### src/rtl/cnt4_ctrl.sv
// 4-bit accumulating counter that drives an external combinational adder and
// folds its sum/carry back into count, with wrap/saturate modes and sticky overflow.
module cnt4_ctrl #(
  parameter bit SAT = 1'b0
) (
  input  logic       clk,
  input  logic       rst,
  input  logic       en,
  input  logic       load,
  input  logic [3:0] load_val,
  input  logic [3:0] step,
  input  logic       clr_ovf,
  output logic [3:0] add_a,
  output logic [3:0] add_b,
  input  logic [3:0] add_s,
  input  logic       add_c,
  output logic [3:0] count,
  output logic       tc,
  output logic       ovf,
  output logic [1:0] state
);

  typedef enum logic [1:0] {
    IDLE = 2'b00,
    RUN  = 2'b01,
    SATD = 2'b10
  } state_t;

  state_t     state_q, state_d;
  logic [3:0] count_q, count_d;
  logic       tc_q, tc_d;
  logic       ovf_q, ovf_d;
  logic       ovf_set;

  // The adder sees a zero operand while idle so its result never matters then.
  assign add_a = count_q;
  assign add_b = en ? step : 4'h0;

  always_comb begin
    count_d = count_q;
    tc_d    = 1'b0;
    ovf_d   = ovf_q;
    state_d = state_q;
    ovf_set = 1'b0;

    if (load) begin
      count_d = load_val;
      state_d = RUN;
    end else if (en) begin
      if (state_q == IDLE) state_d = RUN;
      if (add_c) begin
        tc_d    = 1'b1;
        ovf_set = 1'b1;
        if (SAT) begin
          count_d = 4'hF;
          state_d = SATD;
        end else begin
          count_d = add_s;
        end
      end else begin
        // Without a carry in SATD the step must be zero, so pin at full scale.
        count_d = (state_q == SATD) ? 4'hF : add_s;
      end
    end

    if (ovf_set) ovf_d = 1'b1;
    else if (clr_ovf) ovf_d = 1'b0;
  end

  always_ff @(posedge clk) begin
    if (rst) begin
      count_q <= 4'h0;
      tc_q    <= 1'b0;
      ovf_q   <= 1'b0;
      state_q <= IDLE;
    end else begin
      count_q <= count_d;
      tc_q    <= tc_d;
      ovf_q   <= ovf_d;
      state_q <= state_d;
    end
  end

  assign count = count_q;
  assign tc    = tc_q;
  assign ovf   = ovf_q;
  assign state = state_q;

endmodule

### config.mk
export PLATFORM = asap7
export DESIGN_NAME = cnt4_ctrl
export DESIGN_NICKNAME = d
export VERILOG_FILES = /design/src/rtl/cnt4_ctrl.sv
export SDC_FILE = /design/constraint.sdc
export NUM_CORES = 1
export LEC_CHECK = 0
export ABC_AREA = 1
export BUFFER_PORTS_ARGS = -buffer_cell BUFx4_ASAP7_75t_R
export CAP_MARGIN = 10
export CELL_PAD_IN_SITES_DETAIL_PLACEMENT = 1
export CELL_PAD_IN_SITES_GLOBAL_PLACEMENT = 1
export CORE_MARGIN = 1
export CORE_UTILIZATION = 31
export CORNER = TC
export CTS_BUF_LIST = BUFx8_ASAP7_75t_R
export DETAILED_ROUTE_END_ITERATION = 7
export HOLD_SLACK_MARGIN = 12.0
export PLACE_DENSITY_LB_ADDON = 0.12
export SETUP_SLACK_MARGIN = 50.0
export SLEW_MARGIN = 20
export SYNTH_ARGS = -nofsm -noshare
export SYNTH_HDL_FRONTEND = slang
export SYNTH_SLANG_ARGS = --single-unit
export TNS_END_PERCENT = 5
### constraint.sdc
# times in ps, capacitances in fF
create_clock -name clk -period 260 [get_ports clk]
set_clock_uncertainty 5 [all_clocks]
set_input_delay 39 -clock clk [delete_from_list [all_inputs] [get_ports clk]]
set_output_delay 39 -clock clk [all_outputs]
set_load 10 [all_outputs]
==> metrics, run 1 <==
status completed; core box area 17.28 sq um; VDD IR-drop max 3.231 mV; FF+latch count, synth 7; Worst Path Arrival 149 ps; Synth Net Count 67; storage element area 2.041 sq um; critical path depth 2; post-synthesis compound-gate area fraction 20.30%; clock buffer depth 2; final wirelength 130 um; required time of the critical path 216 ps; Async SR Flop Fraction 0%; FF-to-FF End ovf; syn avg cell area 0.1172 sq um; leakage power 9.378 nW; Die Height 6.304 um; CTS clock-pin slew for the worst setup and hold paths 10 ps; Ys Warns 1; CP Launch Point add_a[0]; Startpoint Class flop; I/O pin count 34; top-count cell post-synth AOI21x1; top cells by count, synth 9 x AOI21x1, 8 x AND2x2, 7 x DFFHQNx1, 7 x INVx1, 5 x BUFx2; placer's final routability congestion estimate 0.5054; Layout area overhead 74.10%; Synth area leader DFFHQNx1; Setup Fix Bufs, Post-CTS 0; simple-gate share of the synthesized area 28.93%; worst hold start rst; register area share after synthesis 35.53%; Max Fclk 5175 MHz; # hold bufs at CTS 0; first-pass GRT wire length 223 um; drt drc 0; ANT nets after route 0; DRT Pass-1 Iters 2; CP max stage cell DFFHQNx1; CTS H-Tree Depth 1; Initial Util 33.25%; total grt overflow 0; Inserted Diodes 0; Final WS setup 66.75 ps; Place WS 88.80 ps; synth top area cells DFFHQNx1 36%, AOI21x1 18%, AND2x2 12%; PwrDens 12740 nW/um^2; largest net degree at the start of global routing 9; Final Hold Vio Count 0; post-synth top area share 35.53%; Final Cycle Share 74.33%; Least-Margin Pin Slew 33.90 ps; worst-path cell chain INVx1, BUFx4; synthesized cell area 5.745 sq um; vias 480; crit path time final 193.3 ps; WP buf/inv 2; Worst Hold Class input pin to flop; minimum hold slack 17.22 ps; Port Buffers 32; drt wl/cell 1.193 um; count of final setup violators 0; initial DRC count 2; Area after DPL 9.433 sq um; layout filler cell count 135; layout cell share with drive strength beyond 1 59.49%; Global Route Usage Sum 4.612%; relative slew slack 89.40%; HPWL after DPL 118.5 um; main flop type after synthesis DFFHQNx1; delay-heaviest family, CP buffers and inverters; distinct cell type count of the synthesized netlist 14; row count 15; Max-cap violations 0; R2R setup slack 148 ps; Final Cell Area 10.00 sq um; CTS root buffer BUFx8; largest family of logic cells by synthesized area simple AND/OR/NAND/NOR gates; synthesized-area fraction occupied by adder cells 0%; vias in the first global route 522; post-synthesis cell count 49; post_cts resized 0; routed vias/inst 4.404; CTS tree built; setup TNS 0 ps; Critical Path Sink Type output pin; crit path to add_a[0]; RSZ-0062 raised after global routing no; FF-to-FF Start ovf; nets 98; Multi-input gate area 2.829 sq um; Reg2Reg Depth 2; die area 39.74 sq um; CTS Sinks 7; total CTS buffers 3; post-synthesis xor/xnor area fraction 0%; Die X 6.304 um; Worst-Skew Late Latency 41 ps; Max stage delay on crit path 48 ps; Worst Path Max Fanout 3; Max Slew Vio Count 0; Worst Path Class, Setup flop to output pin
-- cells in the final DEF (no fill, tap or decap) --
cell	n
INVx3	1
AND2x2	8
INVx1	8
TIELOx1	1
BUFx8	3
NAND2x2	1
DFFHQNx1	7
AOI21x1	9
NOR2x1	1
OR3x1	1
OAI21x1	1
NOR2x2	2
BUFx4	32
NAND2x1	4
-- logic make-up after synthesis --
| family | count (synthesis) |
|---|---|
| AND/OR/NAND/NOR | 17 |
| AO/OA/AOI/OAI | 10 |
| other | 1 |
| buffers and inverters | 14 |
| flip-flops | 7 |
-- final cells by class --
| type | instances | area share [%] |
|---|---|---|
| timing repair buffer | 32 | 32.65 |
| multi-input combinational | 27 | 28.28 |
| sequential | 7 | 20.41 |
| tap | 30 | 8.746 |
| clock buffer | 3 | 5.248 |
| inverter | 8 | 3.790 |
| clock inverter | 1 | 0.4373 |
| tie | 1 | 0.4373 |
-- power breakdown --
part,total (mW),internal [mW],switching (mW)
clock,0.0526,0.0395,0.0130
combinational,0.0401,0.0156,0.0245
sequential,0.0348,0.0341,0.000705
-- worst min-delay path by stage --
stage / slack [ps] / end / cells after the start
finish: 17 / ovf / 2
global route: 17 / ovf / 2
CTS: 17 / ovf / 2
detailed placement: 50 / state[0] / 1
global placement: 48 / state[0] / 1
floorplan: 42 / ovf / 2
-- per-layer routing --
layer  wire length (um)  vias up  GRT usage, %
M7                    0        -             0
M6                    0        0             0
M5                   11        0         3.688
M4                   18       19         4.227
M3                   50       41         6.724
M2                   48      219         8.780
M1                    -      201             -
-- registers in the layout, summed over array words and instances, names as in the netlist --
signal  flops
ovf         1
tc          1
state       1
add_a       4
-- stage by stage --
step / cells / util, % / power [mW]
final: 109 / 57.89 / 0.1274
after global routing: 109 / 57.89 / 0.1312
after CTS: 109 / 57.89 / 0.1286
after detailed placement: 105 / 54.60 / 0.07595
after global placement: 105 / 54.60 / 0.07578
after floorplan: 49 / - / 0.06177
Note: power is estimated with default switching activity, not from simulation.
==> inputs of run 2 (changes only) <==
CORE_UTILIZATION = 26   (was 31)
clock period = 158 ps   (was 260 ps; I/O delays follow)
==> run 2 against run 1 <==
Non-clock buffer count is 13 higher. The run now ends with setup timing unresolved. Critical path depth stayed put. Clock power is 67% higher. Critical endpoint is now add_a[3]. Sequential share of layout area is 4.6 points lower. First-iteration DRC count is 100% lower. Utilization is 2.6 points higher. Die area is 13% higher. Final area is 29% higher.
==> metrics, run 2 (same netlist as run 1, synthesis figures left out) <==
core box area 21.32 sq um; ANT nets after route 0; count of final setup violators 10; layout filler cell count 161; minimum hold slack 18.66 ps; Die Height 6.700 um; Final Cell Area 12.89 sq um; initial DRC count 0; HPWL after DPL 116.5 um; CTS clock-pin slew for the worst setup and hold paths 10 ps; Inserted Diodes 0; Startpoint Class flop; CTS H-Tree Depth 1; R2R setup slack 29 ps; Final Cycle Share 104.4%; Place WS 17.36 ps; most frequent cells in the layout 12 x BUFx4, 11 x BUFx6f, 9 x AOI21x1; Max Fclk 6063 MHz; leakage power 14.40 nW; Area after DPL 9.667 sq um; total CTS buffers 3; Die X 6.700 um; Hold EP add_a[3]; Worst Hold Class input pin to flop; PwrDens 18090 nW/um^2; placer's final routability congestion estimate 0.5222; drt wl/cell 1.190 um; Max-cap violations 0; Initial Util 26.95%; Worst-Skew Late Latency 41 ps; required time of the critical path 129 ps; FF-to-FF End add_a[0]; relative slew slack 88.88%; Layout area overhead 124.3%; Reg2Reg Depth 4; CTS root buffer BUFx8; crit path time final 164.9 ps; Largest register FFs 4; Final WS setup -6.947 ps; first-pass GRT wire length 254 um; VDD IR-drop max 8.149 mV; Global Route Usage Sum 4.686%; Worst Path Max Fanout 3; routed vias/inst 4.460; Critical Path Sink Type output pin; most common cell after layout, fill and taps aside BUFx4; RSZ-0062 raised after global routing yes; clock buffer depth 2; Multi-input gate area 3.120 sq um; total grt overflow 0; Port Buffers 32; largest net degree at the start of global routing 9; final wirelength 150 um; row count 17; I/O pin count 34; CTS Sinks 7; Final Hold Vio Count 0; vias in the first global route 626; Worst Hold Depth 3; Max Slew Vio Count 0; status complete, but fails checks; Least-Margin Pin Slew 35.60 ps; layout cell share with drive strength beyond 1 70.65%; nets 111; worst hold start rst; die area 44.89 sq um; storage element area 2.041 sq um; drt drc 0; CTS tree built; FF-to-FF Start add_a[0]; DRT Pass-1 Iters 1; Worst Path Class, Setup flop to output pin; vias 562; failing checks setup timing; Worst Path Arrival 136 ps
-- run 2: cell types whose count changed in the layout (fill, tap and decap cells not counted), moves of 4 or more --
cell     delta
BUFx6f     +11
INVx3       +4
AND2x2      -4
BUFx4      -20
BUFx3       +5
BUFx12f     +5
INVx1       -4
BUFx2       +8
BUFx4f      +4
AND2x4      +4
-- run 2: worst max-delay path by stage --
stage	to	cells after the start	slack, ps	startpoint
after CTS	add_a[0]	2	-7	add_a[0]
final	add_a[3]	2	-7	add_a[3]
after global placement	add_b[0]	3	18	en
after floorplan	count[0]	2	20	add_a[0]
after global routing	add_a[3]	2	-11	add_a[3]
after detailed placement	add_b[3]	3	17	en
-- run 2: stage by stage --
step	total power [mW]	utilization, %	instances	TNS (ps)
2_1_floorplan	0.1060	-	49	0
3_3_place_gp	0.1261	45.35	109	0
3_5_place_dp	0.1263	45.35	109	0
4_1_cts	0.2338	60.19	126	-59.23
5_1_grt	0.2393	60.47	126	-91.71
6_report	0.2331	60.47	126	-59.69
-- run 2: what timing repair did --
| item | 4_1_cts | 5_1_grt |
|---|---|---|
| resized for setup | 45 | 1 |
| setup endpoints to repair | 20 | 20 |
| hold buffers | 8 | 0 |
| cloned | 0 | 0 |
| setup buffers | 5 | 0 |
| hold endpoints to repair | 7 | 0 |
| pin swaps | 7 | 6 |
-- run 2: critical path, cell delays in order, from the launching register on --
cell	delay [ps]
DFFHQNx1	55
INVx3	15
BUFx6f	24
-- run 2: power breakdown --
group	leakage (nW)	internal [mW]	total (mW)	switching [mW]
sequential	1.58	0.0560	0.0579	0.00183
combinational	12.1	0.0420	0.0876	0.0456
clock	0.742	0.0651	0.0877	0.0226
-- run 2: routing by layer --
metal	up-vias	GRT usage, %	routed length [um]
M1	227	-	-
M2	269	7.993	49
M3	42	8.561	64
M4	24	3.790	20
M5	0	3.085	15
M6	0	0	0
M7	-	0	0
-- run 2: final cells by class --
| class | instances | share of cell area (%) |
|---|---|---|
| clock buffers | 3 | 4.072 |
| repair buffers | 45 | 43.67 |
| multi-input cells | 27 | 24.21 |
| well taps | 34 | 7.692 |
| inverters | 8 | 3.846 |
| tie cells | 1 | 0.3394 |
| flip-flops and latches | 7 | 15.84 |
| clock inverters | 1 | 0.3394 |
==> inputs of run 3 (changes only) <==
REMOVE_ABC_BUFFERS = 1   (was default)
==> run 3 against run 2 <==
The flow still finishes with violations (setup timing). Final area decreased by 1.6%. Worst hold slack got worse by 1.0 ps. Combinational power is 1% lower. Final cell count fell by 0.79%. First-iteration DRC count up 6. Global-route usage increased by 0.10 points. Critical path type unchanged. Critical endpoint is now count[2].
==> metrics, run 3 (same netlist as run 1, synthesis figures left out) <==
status complete, but fails checks; failing checks setup timing; vias 537; final wirelength 156 um; largest net degree at the start of global routing 9; R2R setup slack 31 ps; CTS clock-pin slew for the worst setup and hold paths 10 ps; Worst-Skew Late Latency 41 ps; crit path to count[2]; Max Slew Vio Count 0; Area after DPL 9.550 sq um; total grt overflow 0; row count 17; relative slew slack 88.93%; Worst Path Class, Setup flop to output pin; most common cell after layout, fill and taps aside BUFx4; routed vias/inst 4.296; Layout area overhead 120.8%; placed cells 109; GR Util M3 9.963%; Worst Path Max Fanout 3; Critical Path Sink Type output pin; Place WS 17.84 ps; Port Buffers 32; leakage power 14.06 nW; Reg2Reg Depth 4; Worst Hold Class input pin to flop; CP Launch Point add_a[2]; CTS root buffer BUFx8; Final WS setup -6.266 ps; VDD IR-drop max 6.275 mV; CTS H-Tree Depth 1; I/O pin count 34; drt drc 0; drt wl/cell 1.248 um; Max Fclk 6088 MHz; vias in the first global route 567; Max-cap violations 0; fin cells 125; FF-to-FF End add_a[3]; total CTS buffers 3; DRT Pass-1 Iters 2; Die Height 6.700 um; Die X 6.700 um; HPWL after DPL 112.1 um; Inserted Diodes 0; Largest register FFs 4; Initial Util 26.95%; PwrDens 18150 nW/um^2; FF-to-FF Start add_a[3]; RSZ-0062 raised after global routing yes; ANT nets after route 0; crit path time final 164.3 ps; layout cell share with drive strength beyond 1 69.23%; setup TNS -55.06 ps; Least-Margin Pin Slew 35.44 ps; core box area 21.32 sq um; count of final setup violators 10; Global Route Usage Sum 4.788%; CTS Sinks 7; placer's final routability congestion estimate 0.4678; first-pass GRT wire length 249 um; Startpoint Class flop; Final Hold Vio Count 0; Worst Path Arrival 136 ps; Final Cycle Share 104.0%; clock buffer depth 2; required time of the critical path 129 ps; nets 110; die area 44.89 sq um; GR Util M2 8.087%; most frequent cells in the layout 12 x BUFx4, 11 x BUFx6f, 9 x AOI21x1; fin util 59.51%; GRT Max-Usage Layer M3; Final Cell Area 12.68 sq um; M4 layer usage reported by global route 3.110%; CTS tree built; initial DRC count 6; layout filler cell count 165
==> run 3: changes by cell type in the layout (fill, tap and decap cells not counted), sizes merged <==
cell  before  now
BUF       48   47
==> run 3: where the power goes <==
part	internal [mW]	switching [mW]	total (mW)	leakage, nW
Combinational	0.0411	0.0453	0.0864	11.7
Clock	0.0651	0.0213	0.0864	0.742
Sequential	0.0560	0.00144	0.0575	1.58
==> run 3: how the worst min path moves through the flow <==
stage | start | endpoint | slack [ps] | depth (start not counted)
2_1_floorplan | rst | add_a[0] | 13 | 1
4_1_cts | rst | ovf | 18 | 3
3_5_place_dp | rst | ovf | 47 | 2
6_report | rst | ovf | 18 | 3
3_3_place_gp | rst | ovf | 47 | 2
5_1_grt | rst | add_a[1] | 19 | 3
==> run 3: what timing repair did <==
item                                    in CTS  in global routing
pin swaps                                   13                  7
endpoints found under the setup margin      20                 20
hold buffers                                 8                  0
setup buffers                                1                  3
hold endpoints to repair                     7                  0
resized for setup                           49                  0
==> run 3: stage by stage <==
stage                     total power [mW]  hold slack [ps]
final                               0.2302            17.63
after global routing                0.2358            19.50
after CTS                           0.2291            18.11
after detailed placement            0.1249            46.82
after global placement              0.1247            46.88
after floorplan                    0.09754            13.41
==> run 3: cell type report <==
class | count | area [sq um] | area share, %
clock buffers | 3 | 0.5249 | 4.138
multi-input cells | 27 | 3.062 | 24.14
repair buffers | 44 | 5.540 | 43.68
tie cells | 1 | 0.04374 | 0.3448
well taps | 34 | 0.9914 | 7.816
clock inverters | 1 | 0.04374 | 0.3448
inverters | 8 | 0.4374 | 3.448
flip-flops and latches | 7 | 2.041 | 16.09
==> run 3: metal layers <==
metal	wire length [um]	part of all wire [%]
M6	0	0
M5	11	7.1
M7	0	0
M3	79	51
M4	18	12
M2	46	29
==> run 3: worst max-delay path, stage by stage, from the launching register on <==
cell and delay [ps]:
DFFHQNx1 51, INVx2 17, BUFx6f 25
